$ cat src/rtl/acc_multi_if.sv
// acc_multi request/result/side-read bundle.
// master drives requests; slave is the accumulator.
interface acc_multi_if #(
  parameter int WIDTH = 8,
  parameter int CH_W  = 2
);
  logic             in_valid;
  logic [CH_W-1:0]  in_ch;
  logic [1:0]       op;
  logic [WIDTH-1:0] accin;
  logic             cin;
  logic             out_valid;
  logic [CH_W-1:0]  out_ch;
  logic [WIDTH-1:0] accout;
  logic             cout;
  logic             ovf;
  logic [CH_W-1:0]  rd_ch;
  logic [WIDTH-1:0] rd_data;
  logic             rd_ovf;

  modport master (
    output in_valid, in_ch, op, accin, cin, rd_ch,
    input  out_valid, out_ch, accout, cout, ovf,
    input  rd_data, rd_ovf
  );

  modport slave (
    input  in_valid, in_ch, op, accin, cin, rd_ch,
    output out_valid, out_ch, accout, cout, ovf,
    output rd_data, rd_ovf
  );
endinterface

$ cat src/rtl/acc_multi.sv
// Multi-channel accumulator: add/sub/load/clr per channel,
// optional unsigned saturation and sticky overflow flags.
module acc_multi #(
  parameter int WIDTH    = 8,
  parameter int CHANNELS = 4,
  parameter int CH_W     = 2,
  parameter int SATURATE = 1
) (
  input logic        clk,
  input logic        clear_n,
  acc_multi_if.slave bus
);

  localparam logic [1:0] OP_ADD = 2'b00;
  localparam logic [1:0] OP_SUB = 2'b01;
  localparam logic [1:0] OP_LD  = 2'b10;

  logic [WIDTH-1:0] r_acc [CHANNELS];
  logic [CHANNELS-1:0] r_ovf;
  logic             r_out_valid;
  logic [CH_W-1:0]  r_out_ch;
  logic [WIDTH-1:0] r_accout;
  logic             r_cout;
  logic             r_ovf_out;

  logic             w_hit;
  logic [WIDTH-1:0] w_cur;
  logic             w_cur_ovf;
  logic [WIDTH:0]   w_raw;
  logic             w_cout;
  logic [WIDTH-1:0] w_res;
  logic             w_ovf_new;
  logic [WIDTH-1:0] w_rd;
  logic             w_rd_ovf;

  assign w_hit = bus.in_valid &&
    ({1'b0, bus.in_ch} < (CH_W+1)'(CHANNELS));

  always_comb begin
    w_cur     = '0;
    w_cur_ovf = 1'b0;
    w_rd      = '0;
    w_rd_ovf  = 1'b0;
    for (int i = 0; i < CHANNELS; i++) begin
      if (bus.in_ch == CH_W'(i)) begin
        w_cur     = r_acc[i];
        w_cur_ovf = r_ovf[i];
      end
      if (bus.rd_ch == CH_W'(i)) begin
        w_rd     = r_acc[i];
        w_rd_ovf = r_ovf[i];
      end
    end
  end

  always_comb begin
    w_raw     = '0;
    w_cout    = 1'b0;
    w_res     = '0;
    w_ovf_new = 1'b0;
    unique case (bus.op)
      OP_ADD: begin
        w_raw = {1'b0, w_cur} + {1'b0, bus.accin}
              + {{WIDTH{1'b0}}, bus.cin};
        w_cout = w_raw[WIDTH];
        w_res  = (w_cout && SATURATE != 0) ?
                 {WIDTH{1'b1}} : w_raw[WIDTH-1:0];
        w_ovf_new = w_cur_ovf | w_cout;
      end
      OP_SUB: begin
        // bit WIDTH of the extended difference is the borrow
        w_raw = {1'b0, w_cur} - {1'b0, bus.accin}
              - {{WIDTH{1'b0}}, bus.cin};
        w_cout = w_raw[WIDTH];
        w_res  = (w_cout && SATURATE != 0) ?
                 '0 : w_raw[WIDTH-1:0];
        w_ovf_new = w_cur_ovf | w_cout;
      end
      OP_LD: begin
        w_res = bus.accin;
      end
      default: begin
        w_res = '0;
      end
    endcase
  end

  always_ff @(posedge clk or negedge clear_n) begin
    if (!clear_n) begin
      for (int i = 0; i < CHANNELS; i++) r_acc[i] <= '0;
      r_ovf       <= '0;
      r_out_valid <= 1'b0;
      r_out_ch    <= '0;
      r_accout    <= '0;
      r_cout      <= 1'b0;
      r_ovf_out   <= 1'b0;
    end else begin
      r_out_valid <= w_hit;
      if (w_hit) begin
        for (int i = 0; i < CHANNELS; i++) begin
          if (bus.in_ch == CH_W'(i)) begin
            r_acc[i] <= w_res;
            r_ovf[i] <= w_ovf_new;
          end
        end
        r_out_ch  <= bus.in_ch;
        r_accout  <= w_res;
        r_cout    <= w_cout;
        r_ovf_out <= w_ovf_new;
      end
    end
  end

  assign bus.out_valid = r_out_valid;
  assign bus.out_ch    = r_out_ch;
  assign bus.accout    = r_accout;
  assign bus.cout      = r_cout;
  assign bus.ovf       = r_ovf_out;
  assign bus.rd_data   = w_rd;
  assign bus.rd_ovf    = w_rd_ovf;

endmodule

$ cat src/flat_wrapper.sv
// flat-port wrapper written by rule: the top's interface ports become plain ports
module acc_multi_flat 
#(
  parameter int WIDTH    = 8,
  parameter int CHANNELS = 4,
  parameter int CH_W     = 2,
  parameter int SATURATE = 1
)
  (clk, clear_n, bus_in_valid, bus_in_ch, bus_op, bus_accin, bus_cin, bus_rd_ch, bus_out_valid, bus_out_ch, bus_accout, bus_cout, bus_ovf, bus_rd_data, bus_rd_ovf);
  acc_multi_if #(.WIDTH(WIDTH), .CH_W(CH_W)) bus_i ();
  input logic clk;
  input logic clear_n;
  input wire logic [$bits(bus_i.in_valid)-1:0] bus_in_valid;
  input wire logic [$bits(bus_i.in_ch)-1:0] bus_in_ch;
  input wire logic [$bits(bus_i.op)-1:0] bus_op;
  input wire logic [$bits(bus_i.accin)-1:0] bus_accin;
  input wire logic [$bits(bus_i.cin)-1:0] bus_cin;
  input wire logic [$bits(bus_i.rd_ch)-1:0] bus_rd_ch;
  output wire logic [$bits(bus_i.out_valid)-1:0] bus_out_valid;
  output wire logic [$bits(bus_i.out_ch)-1:0] bus_out_ch;
  output wire logic [$bits(bus_i.accout)-1:0] bus_accout;
  output wire logic [$bits(bus_i.cout)-1:0] bus_cout;
  output wire logic [$bits(bus_i.ovf)-1:0] bus_ovf;
  output wire logic [$bits(bus_i.rd_data)-1:0] bus_rd_data;
  output wire logic [$bits(bus_i.rd_ovf)-1:0] bus_rd_ovf;
  assign bus_i.in_valid = bus_in_valid;
  assign bus_i.in_ch = bus_in_ch;
  assign bus_i.op = bus_op;
  assign bus_i.accin = bus_accin;
  assign bus_i.cin = bus_cin;
  assign bus_i.rd_ch = bus_rd_ch;
  assign bus_out_valid = bus_i.out_valid;
  assign bus_out_ch = bus_i.out_ch;
  assign bus_accout = bus_i.accout;
  assign bus_cout = bus_i.cout;
  assign bus_ovf = bus_i.ovf;
  assign bus_rd_data = bus_i.rd_data;
  assign bus_rd_ovf = bus_i.rd_ovf;
  acc_multi #(.WIDTH(WIDTH), .CHANNELS(CHANNELS), .CH_W(CH_W), .SATURATE(SATURATE)) u_core (.clk(clk), .clear_n(clear_n), .bus(bus_i));
endmodule
$ cat config.mk
export PLATFORM = ihp-sg13g2
export DESIGN_NAME = acc_multi_flat
export DESIGN_NICKNAME = d
export VERILOG_FILES = /design/src/rtl/acc_multi_if.sv /design/src/rtl/acc_multi.sv /design/src/flat_wrapper.sv
export SDC_FILE = /design/constraint.sdc
export NUM_CORES = 1
export LEC_CHECK = 0
export BUFFER_PORTS_ARGS = -buffer_cell sg13g2_buf_2
export CORE_MARGIN = 25
export CORE_UTILIZATION = 28
export DETAILED_ROUTE_END_ITERATION = 10
export PLACE_DENSITY_LB_ADDON = 0.15
export SYNTH_ARGS = -nofsm -noshare
export SYNTH_HDL_FRONTEND = slang
export SYNTH_SLANG_ARGS = --single-unit
$ cat constraint.sdc
create_clock -name clk -period 2.2 [get_ports clk]
set_clock_uncertainty 0.15 [all_clocks]
set_input_delay 0.55 -clock clk [delete_from_list [all_inputs] [get_ports clk]]
set_output_delay 0.55 -clock clk [all_outputs]
set_load 0.1 [all_outputs]
==> results of run 1 <==
final timing paths:
path,endpoint,slack (ps),cells past startpoint,start
setup / recovery,u_core.r_acc[23]$_DFFE_PN0P_,-100,12,bus_in_ch[0]
hold / removal,u_core.bus.out_ch[0]$_DFFE_PN0P_,140,2,u_core.bus.out_ch[0]$_DFFE_PN0P_
setup reg to reg,u_core.r_acc[23]$_DFFE_PN0P_,150,11,u_core.r_acc[25]$_DFFE_PN0P_
hold reg to reg,u_core.bus.out_ch[0]$_DFFE_PN0P_,140,2,u_core.bus.out_ch[0]$_DFFE_PN0P_
max in group asynchronous,u_core.r_acc[3]$_DFFE_PN0P_,1000,3,clear_n
min in group asynchronous,u_core.bus.out_ch[1]$_DFFE_PN0P_,450,1,clear_n
metal layers:
layer | wire [µm] | vias to the layer above | GRT usage
Metal1 | - | 1759 | -
Metal2 | 8056 | 1486 | 0.1267
Metal3 | 6480 | 58 | 0.08048
Metal4 | 262 | 0 | 0
Metal5 | 0 | - | 0
metrics by stage:
| stage | total power (W) | instances | instance area, µm² |
|---|---|---|---|
| global placement | 0.003570 | 505 | 7356 |
| CTS | 0.004259 | 546 | 8072 |
| floorplan | 0.002944 | 385 | 6267 |
| global route | 0.004514 | 556 | 8199 |
| finish | 0.004279 | 556 | 8199 |
| detailed placement | 0.003571 | 505 | 7356 |
where the power goes:
group / internal, W / switching [W] / total, W
logic: 0.000868 / 0.00115 / 0.00202
clock network: 0.000311 / 0.000240 / 0.000551
registers: 0.00158 / 0.000127 / 0.00171
synthesized netlist by cell type:
cell,instances
a22oi_1,3
nand2b_1,4
buf_16,2
buf_2,1
xor2_1,3
a21o_1,4
xnor2_1,13
and2_1,9
nor4_1,8
buf_8,3
a21oi_1,28
or2_1,8
o21ai_1,43
nand3_1,11
nor2b_1,6
nor2_1,36
mux4_1,18
buf_1,21
dfrbpq_1,49
buf_4,5
nor3_1,16
nor4_2,1
nand4_1,1
and4_1,2
nand2_1,34
inv_1,24
mux2_1,14
nand3b_1,1
or3_1,4
and3_1,3
a221oi_1,10
cell type report:
class / instances / area, µm² / share of cell area
Multi-Input combinational cell: 280 / 3516 / 0.4289
Timing Repair Buffer: 187 / 1900 / 0.2317
Sequential cell: 49 / 2400 / 0.2928
Clock buffer: 9 / 212.3 / 0.02589
Inverter: 24 / 132.5 / 0.01615
Clock inverter: 7 / 38.10 / 0.004647
repair_timing:
item,CTS,global route
resized for setup,35,8
pin swaps,34,23
setup buffers,29,10
setup endpoints to repair,46,46
state kept, by name, indices dropped and copies added (netlist names):
register	cells
u_core.bus.out_ch	2
u_core.bus.cout	1
u_core.bus.out_valid	1
u_core.bus.accout	8
u_core.r_acc	32
u_core.r_ovf	4
u_core.bus.ovf	1
logic make-up after synthesis:
logic type | Yosys count | share of synthesized area
AND/OR/NAND/NOR | 144 | 0.2007
buffers and inverters | 56 | 0.08460
flip-flops | 49 | 0.3859
AO/OA/AOI/OAI | 88 | 0.1403
multiplexers | 32 | 0.1511
XOR/XNOR | 16 | 0.03734
tightest hold or removal path: stages, from the launching register on:
cell,delay [ps]
dfrbpq_1,180
inv_1,30
o21ai_1,50
==> impl_metrics.env, run 1 <==
export IMPL_setup_viol=45
export IMPL_final_cell_mix="buf_1, buf_2, dfrbpq_1"
export IMPL_max_freq_ghz=0.4350
export IMPL_syn2layout_area_growth_pct=31.83
export IMPL_slowest_delay_ps=290
export IMPL_max_slew_margin_rel=0.9015
export IMPL_clk_pin_slew_ps=30
export IMPL_fp_dieH_um=199.0
export IMPL_drv_cap=0
export IMPL_drive_gt1_frac=0.2086
export IMPL_ys_warn_count=1
export IMPL_yosys_cell_types_count=31
export IMPL_core_area_um2=21870
export IMPL_fin_hold_ws_ps=139.2
export IMPL_slowest_stage="mux4_1"
export IMPL_holdCritPathClass="reg -> reg"
export IMPL_drt_iter0_drc=144
export IMPL_hpwl_um=11380
export IMPL_critPathRequiredTime_ps=2090
export IMPL_synthCells=385
export IMPL_num_nets_final=569
export IMPL_worstPathArrival_ps=2190
export IMPL_hold_violations=0
export IMPL_ys_seq_elements=49
export IMPL_synth_top_cell_by_area="dfrbpq_1"
export IMPL_pre_cts_slack_ps=-537.0
export IMPL_clkLatencyLatePin_ps=180
export IMPL_grt_pass1_wl_um=22900
export IMPL_htree_levels=3
export IMPL_crit_fanout=7
export IMPL_final_core_util=0.3750
export IMPL_vdd_drop_max_v=0.003248
export IMPL_start_util=0.2845
export IMPL_grt_use_total=0.05056
export IMPL_synth_area_leaders="dfrbpq_1, mux4_1, o21ai_1"
export IMPL_cts_buffers=9
export IMPL_antennaDiodeCount=0
export IMPL_drt_total_wl_um=14800
export IMPL_crit_family="compound AO/OA/AOI/OAI gates"
export IMPL_grt_overflow=0
export IMPL_postCtsHoldBufs=0
export IMPL_fin_tns_setup_ps=-2617
export IMPL_fp_dieW_um=199.0
export IMPL_taps=0
export IMPL_cts_sinks=49
export IMPL_rsz0062_at_grt="yes"
export IMPL_antenna_found_initial=0
export IMPL_synth_avg_cell_area_um2=16.16
export IMPL_path_buf_inv=3
export IMPL_fanout_violations=0
export IMPL_worst_slew_pin_slew_ps=246.9
export IMPL_vias_per_cell=5.941
export IMPL_ant_nets=0
export IMPL_cp_start_kind="input port"
export IMPL_grt_max_degree=9
export IMPL_firstDrtPassIters=4
export IMPL_report_final_slew_viol_count=0
export IMPL_io_pins=40
export IMPL_std_cell_rows=39
export IMPL_yosysTopAreaCellShare=0.3859
export IMPL_worst_slack_ps=-98.95
export IMPL_fin_crit_ps=2299
export IMPL_p_leak_nw=898.2
export IMPL_nFillCells=1421
export IMPL_clock_path_buffers=2
export IMPL_gp_congestion=0.4713
export IMPL_final_common_cell="buf_1"
export IMPL_path_cells="buf_16 > buf_8 > mux4_1 > nor3_2 > or3_1 > a221oi_1 > buf_2 > o21ai_1 > a21o_1 > a221oi_1 > a21oi_2 > o21ai_1"
export IMPL_io_buffers=39
export IMPL_failed_checks="setup timing"
export IMPL_finalCritPeriodShare=1.045
export IMPL_worst_setup_path_end_kind="register"
export IMPL_ys_seq_area_frac=0.3859
export IMPL_drc=0
export IMPL_root_buffer="buf_8"
export IMPL_synth_net_count=403
export IMPL_grt_pass1_vias=3421
export IMPL_dieArea_um2=39620
export IMPL_syn_area_um2=6220
export IMPL_cts_tree="built"
export IMPL_status="finished with violations"
export IMPL_powerDensity_nw_per_um2=521.9
export IMPL_wl_per_cell_um=26.62
export IMPL_num_vias=3303
export IMPL_critical_path_class="in -> reg"
Note: power is estimated with default switching activity, not from simulation.
==> inputs of run 2 (changes only) <==
--- a/config.mk
+++ b/config.mk
@@ -5,6 +5,7 @@
 export SDC_FILE = /design/constraint.sdc
 export NUM_CORES = 1
 export LEC_CHECK = 0
+export ABC_AREA = 1
 export BUFFER_PORTS_ARGS = -buffer_cell sg13g2_buf_2
 export CORE_MARGIN = 25
 export CORE_UTILIZATION = 28
==> run 2 against run 1 <==
Compared with the run above:
- utilization increased by 1.4 points
- clock power about the same
- count of clock-buffer cells in the layout stayed put
- highest routed layer unchanged
- the run still ends with setup timing unresolved
- sequential power down 6%
- first-iteration DRC count grew 18%
- critical path depth is 12 higher
- largest power group is now registers
- die area fell by 6.9%
- sequential cell count unchanged
- cell count rose by 12%
==> impl_metrics.env, run 2 <==
export IMPL_status="finished with violations"
export IMPL_failed_checks="setup timing"
export IMPL_p_comb_frac=0.372
export IMPL_grt_pass1_wl_um=22750
export IMPL_final_cell_mix="buf_1, nand2_1, nand2_2"
export IMPL_postCtsHoldBufs=0
export IMPL_cts_sinks=49
export IMPL_p_leak_nw=787.9
export IMPL_dieArea_um2=36880
export IMPL_rsz0062_at_grt="yes"
export IMPL_antenna_found_initial=0
export IMPL_hold_violations=0
export IMPL_synth_ff_type="dfrbpq_1"
export IMPL_yosys_cell_types_count=24
export IMPL_firstDrtPassIters=4
export IMPL_worst_setup_path_end_kind="register"
export IMPL_fp_dieH_um=192.1
export IMPL_worst_slack_ps=-160.1
export IMPL_drc=0
export IMPL_drt_total_wl_um=14770
export IMPL_grt_pass1_vias=3558
export IMPL_clk_pin_slew_ps=30
export IMPL_fin_crit_ps=2360
export IMPL_grt_max_degree=9
export IMPL_fanout_violations=0
export IMPL_largest_register_ffs=32
export IMPL_vdd_drop_max_v=0.009691
export IMPL_cp_start_kind="input port"
export IMPL_nFillCells=1340
export IMPL_powerDensity_nw_per_um2=444.6
export IMPL_intPower_w=0.002270
export IMPL_syn_area_um2=5650
export IMPL_fp_dieW_um=192.1
export IMPL_syn2layout_area_growth_pct=36.22
export IMPL_setup_viol=46
export IMPL_report_final_slew_viol_count=0
export IMPL_crit_fanout=8
export IMPL_yosysTopAreaCellShare=0.4249
export IMPL_synth_area_leaders="dfrbpq_1, nand2_1, nand2_2"
export IMPL_synth_top_cell_by_area="dfrbpq_1"
export IMPL_clkLatencyLatePin_ps=180
export IMPL_max_slew_margin_rel=0.8486
export IMPL_fin_cells=621
export IMPL_ant_nets=0
export IMPL_io_pins=40
export IMPL_io_buffers=39
export IMPL_regMostFlops="u_core.r_acc"
export IMPL_synthTopCellsByCount="nand2_1, dfrbpq_1, inv_1"
export IMPL_synth_avg_cell_area_um2=12.93
export IMPL_root_buffer="buf_8"
export IMPL_finalCritPeriodShare=1.073
export IMPL_critPathRequiredTime_ps=2090
export IMPL_drv_cap=0
export IMPL_switching_share=0.3365
export IMPL_fin_hold_ws_ps=146.0
export IMPL_taps=0
export IMPL_p_seq_frac=0.467
export IMPL_max_freq_ghz=0.4237
export IMPL_ys_seq_area_frac=0.4249
export IMPL_clock_path_buffers=2
export IMPL_final_core_util=0.3886
export IMPL_ys_warn_count=1
export IMPL_holdCritPathClass="reg -> reg"
export IMPL_final_common_cell="buf_1"
export IMPL_gp_congestion=0.4807
export IMPL_num_vias=3485
export IMPL_worst_slew_pin_slew_ps=379.6
export IMPL_placedCellCount=567
export IMPL_drive_gt1_frac=0.2818
export IMPL_core_area_um2=19800
export IMPL_cts_buffers=9
export IMPL_vias_per_cell=5.612
export IMPL_synthCells=437
export IMPL_worstPathArrival_ps=2250
export IMPL_switching_power_w=0.001152
export IMPL_wl_per_cell_um=23.78
export IMPL_synth_net_count=455
export IMPL_multi_input_area_um2=3126
export IMPL_drt_iter0_drc=170
export IMPL_cts_tree="built"
export IMPL_std_cell_rows=37
export IMPL_yosysMostFrequentCell="nand2_1"
export IMPL_critical_path_class="in -> reg"
export IMPL_regArea_um2=2400
export IMPL_grt_use_total=0.05437
export IMPL_num_nets_final=634
export IMPL_p_total_w=0.003422
export IMPL_start_util=0.2853
export IMPL_grt_overflow=0
export IMPL_ys_seq_elements=49
export IMPL_clock_power_share=0.161
export IMPL_antennaDiodeCount=0
export IMPL_hpwl_um=11430
export IMPL_htree_levels=3
-- run 2: cell types whose count changed after synthesis, sizes merged, moves of 10 or more --
cell and change:
nand3 +14, buf -25, inv +26, mux4 -18
a21oi -15, nand2 +147, o21ai -19, a22oi +21
mux2 -10, a221oi -10, nor3 -15
-- run 2: logic make-up (layout without fill, tap and decap cells) --
logic type      after synthesis  count (layout)  synth area share
compound gates               61              61            0.1065
simple gates                258             258            0.3700
flops                        49              49            0.4249
buf+inv                      57             241           0.06520
xor+xnor                      8               8           0.02056
mux                           4               4           0.01285
-- run 2: cell type report --
| cell class | instances | area share |
|---|---|---|
| clock inverters | 7 | 0.004950 |
| inverters | 50 | 0.04149 |
| multi-input cells | 331 | 0.4062 |
| repair buffers | 175 | 0.2079 |
| flip-flops and latches | 49 | 0.3119 |
| clock buffers | 9 | 0.02758 |
-- run 2: power by group through the flow --
stage	registers (W)	logic, W	clock network (W)
2_1_floorplan	0.00173	0.000616	0
3_3_place_gp	0.00161	0.00111	0
3_5_place_dp	0.00161	0.00112	0
4_1_cts	0.00160	0.00122	0.000561
5_1_grt	0.00162	0.00140	0.000596
6_report	0.00160	0.00127	0.000550
-- run 2: worst paths after layout --
| check | from | to | slack, ps | cells after the start |
|---|---|---|---|---|
| worst min-delay path | u_core.bus.accout[2]$_DFFE_PN0P_ | u_core.bus.accout[2]$_DFFE_PN0P_ | 150 | 2 |
| worst max-delay path | bus_in_ch[1] | u_core.bus.accout[2]$_DFFE_PN0P_ | -160 | 24 |
| min in group asynchronous | clear_n | u_core.r_acc[30]$_DFFE_PN0P_ | 450 | 1 |
| max in group asynchronous | clear_n | u_core.r_acc[4]$_DFFE_PN0P_ | 850 | 3 |
| worst min register to register | u_core.bus.accout[2]$_DFFE_PN0P_ | u_core.bus.accout[2]$_DFFE_PN0P_ | 150 | 2 |
| worst max register to register | u_core.r_acc[24]$_DFFE_PN0P_ | u_core.bus.accout[2]$_DFFE_PN0P_ | 190 | 26 |
-- run 2: layer usage --
metal	global-route usage	vias to the layer above	wire, µm
Metal3	0.09137	77	6863
Metal2	0.1293	1604	7451
Metal5	0	-	0
Metal1	-	1804	-
Metal4	0.0008539	0	455
-- run 2: stage by stage --
| step | setup TNS (ps) | worst slack (ps) | cell area (µm²) |
|---|---|---|---|
| after global placement | -20790 | -525.5 | 6702 |
| after CTS | -1648 | -78.71 | 7474 |
| final | -4288 | -160.1 | 7697 |
| after floorplan | -1832 | -65.94 | 5708 |
| after detailed placement | -21040 | -532.1 | 6702 |
| after global routing | -11210 | -292.2 | 7697 |
-- run 2: worst max-delay path, stage by stage --
cell	delay, ps
buf_16	60
inv_4	30
nand2_2	50
buf_8	80
inv_8	20
nand2_1	40
nand3_1	150
xnor2_1	180
buf_1	110
nand2_2	40
o21ai_1	70
nand2_2	50
nand2b_2	50
nand2_2	40
nand3_1	120
a21oi_2	100
nand2_2	80
inv_4	50
buf_1	70
o21ai_1	50
nand3_1	50
buf_4	120
nand2_1	60
o21ai_1	50
-- run 2: timing repair --
item                       CTS  global route
setup endpoints to repair   46            46
setup buffers               32             9
pin swaps                   16             9
gates resized for setup     41            47
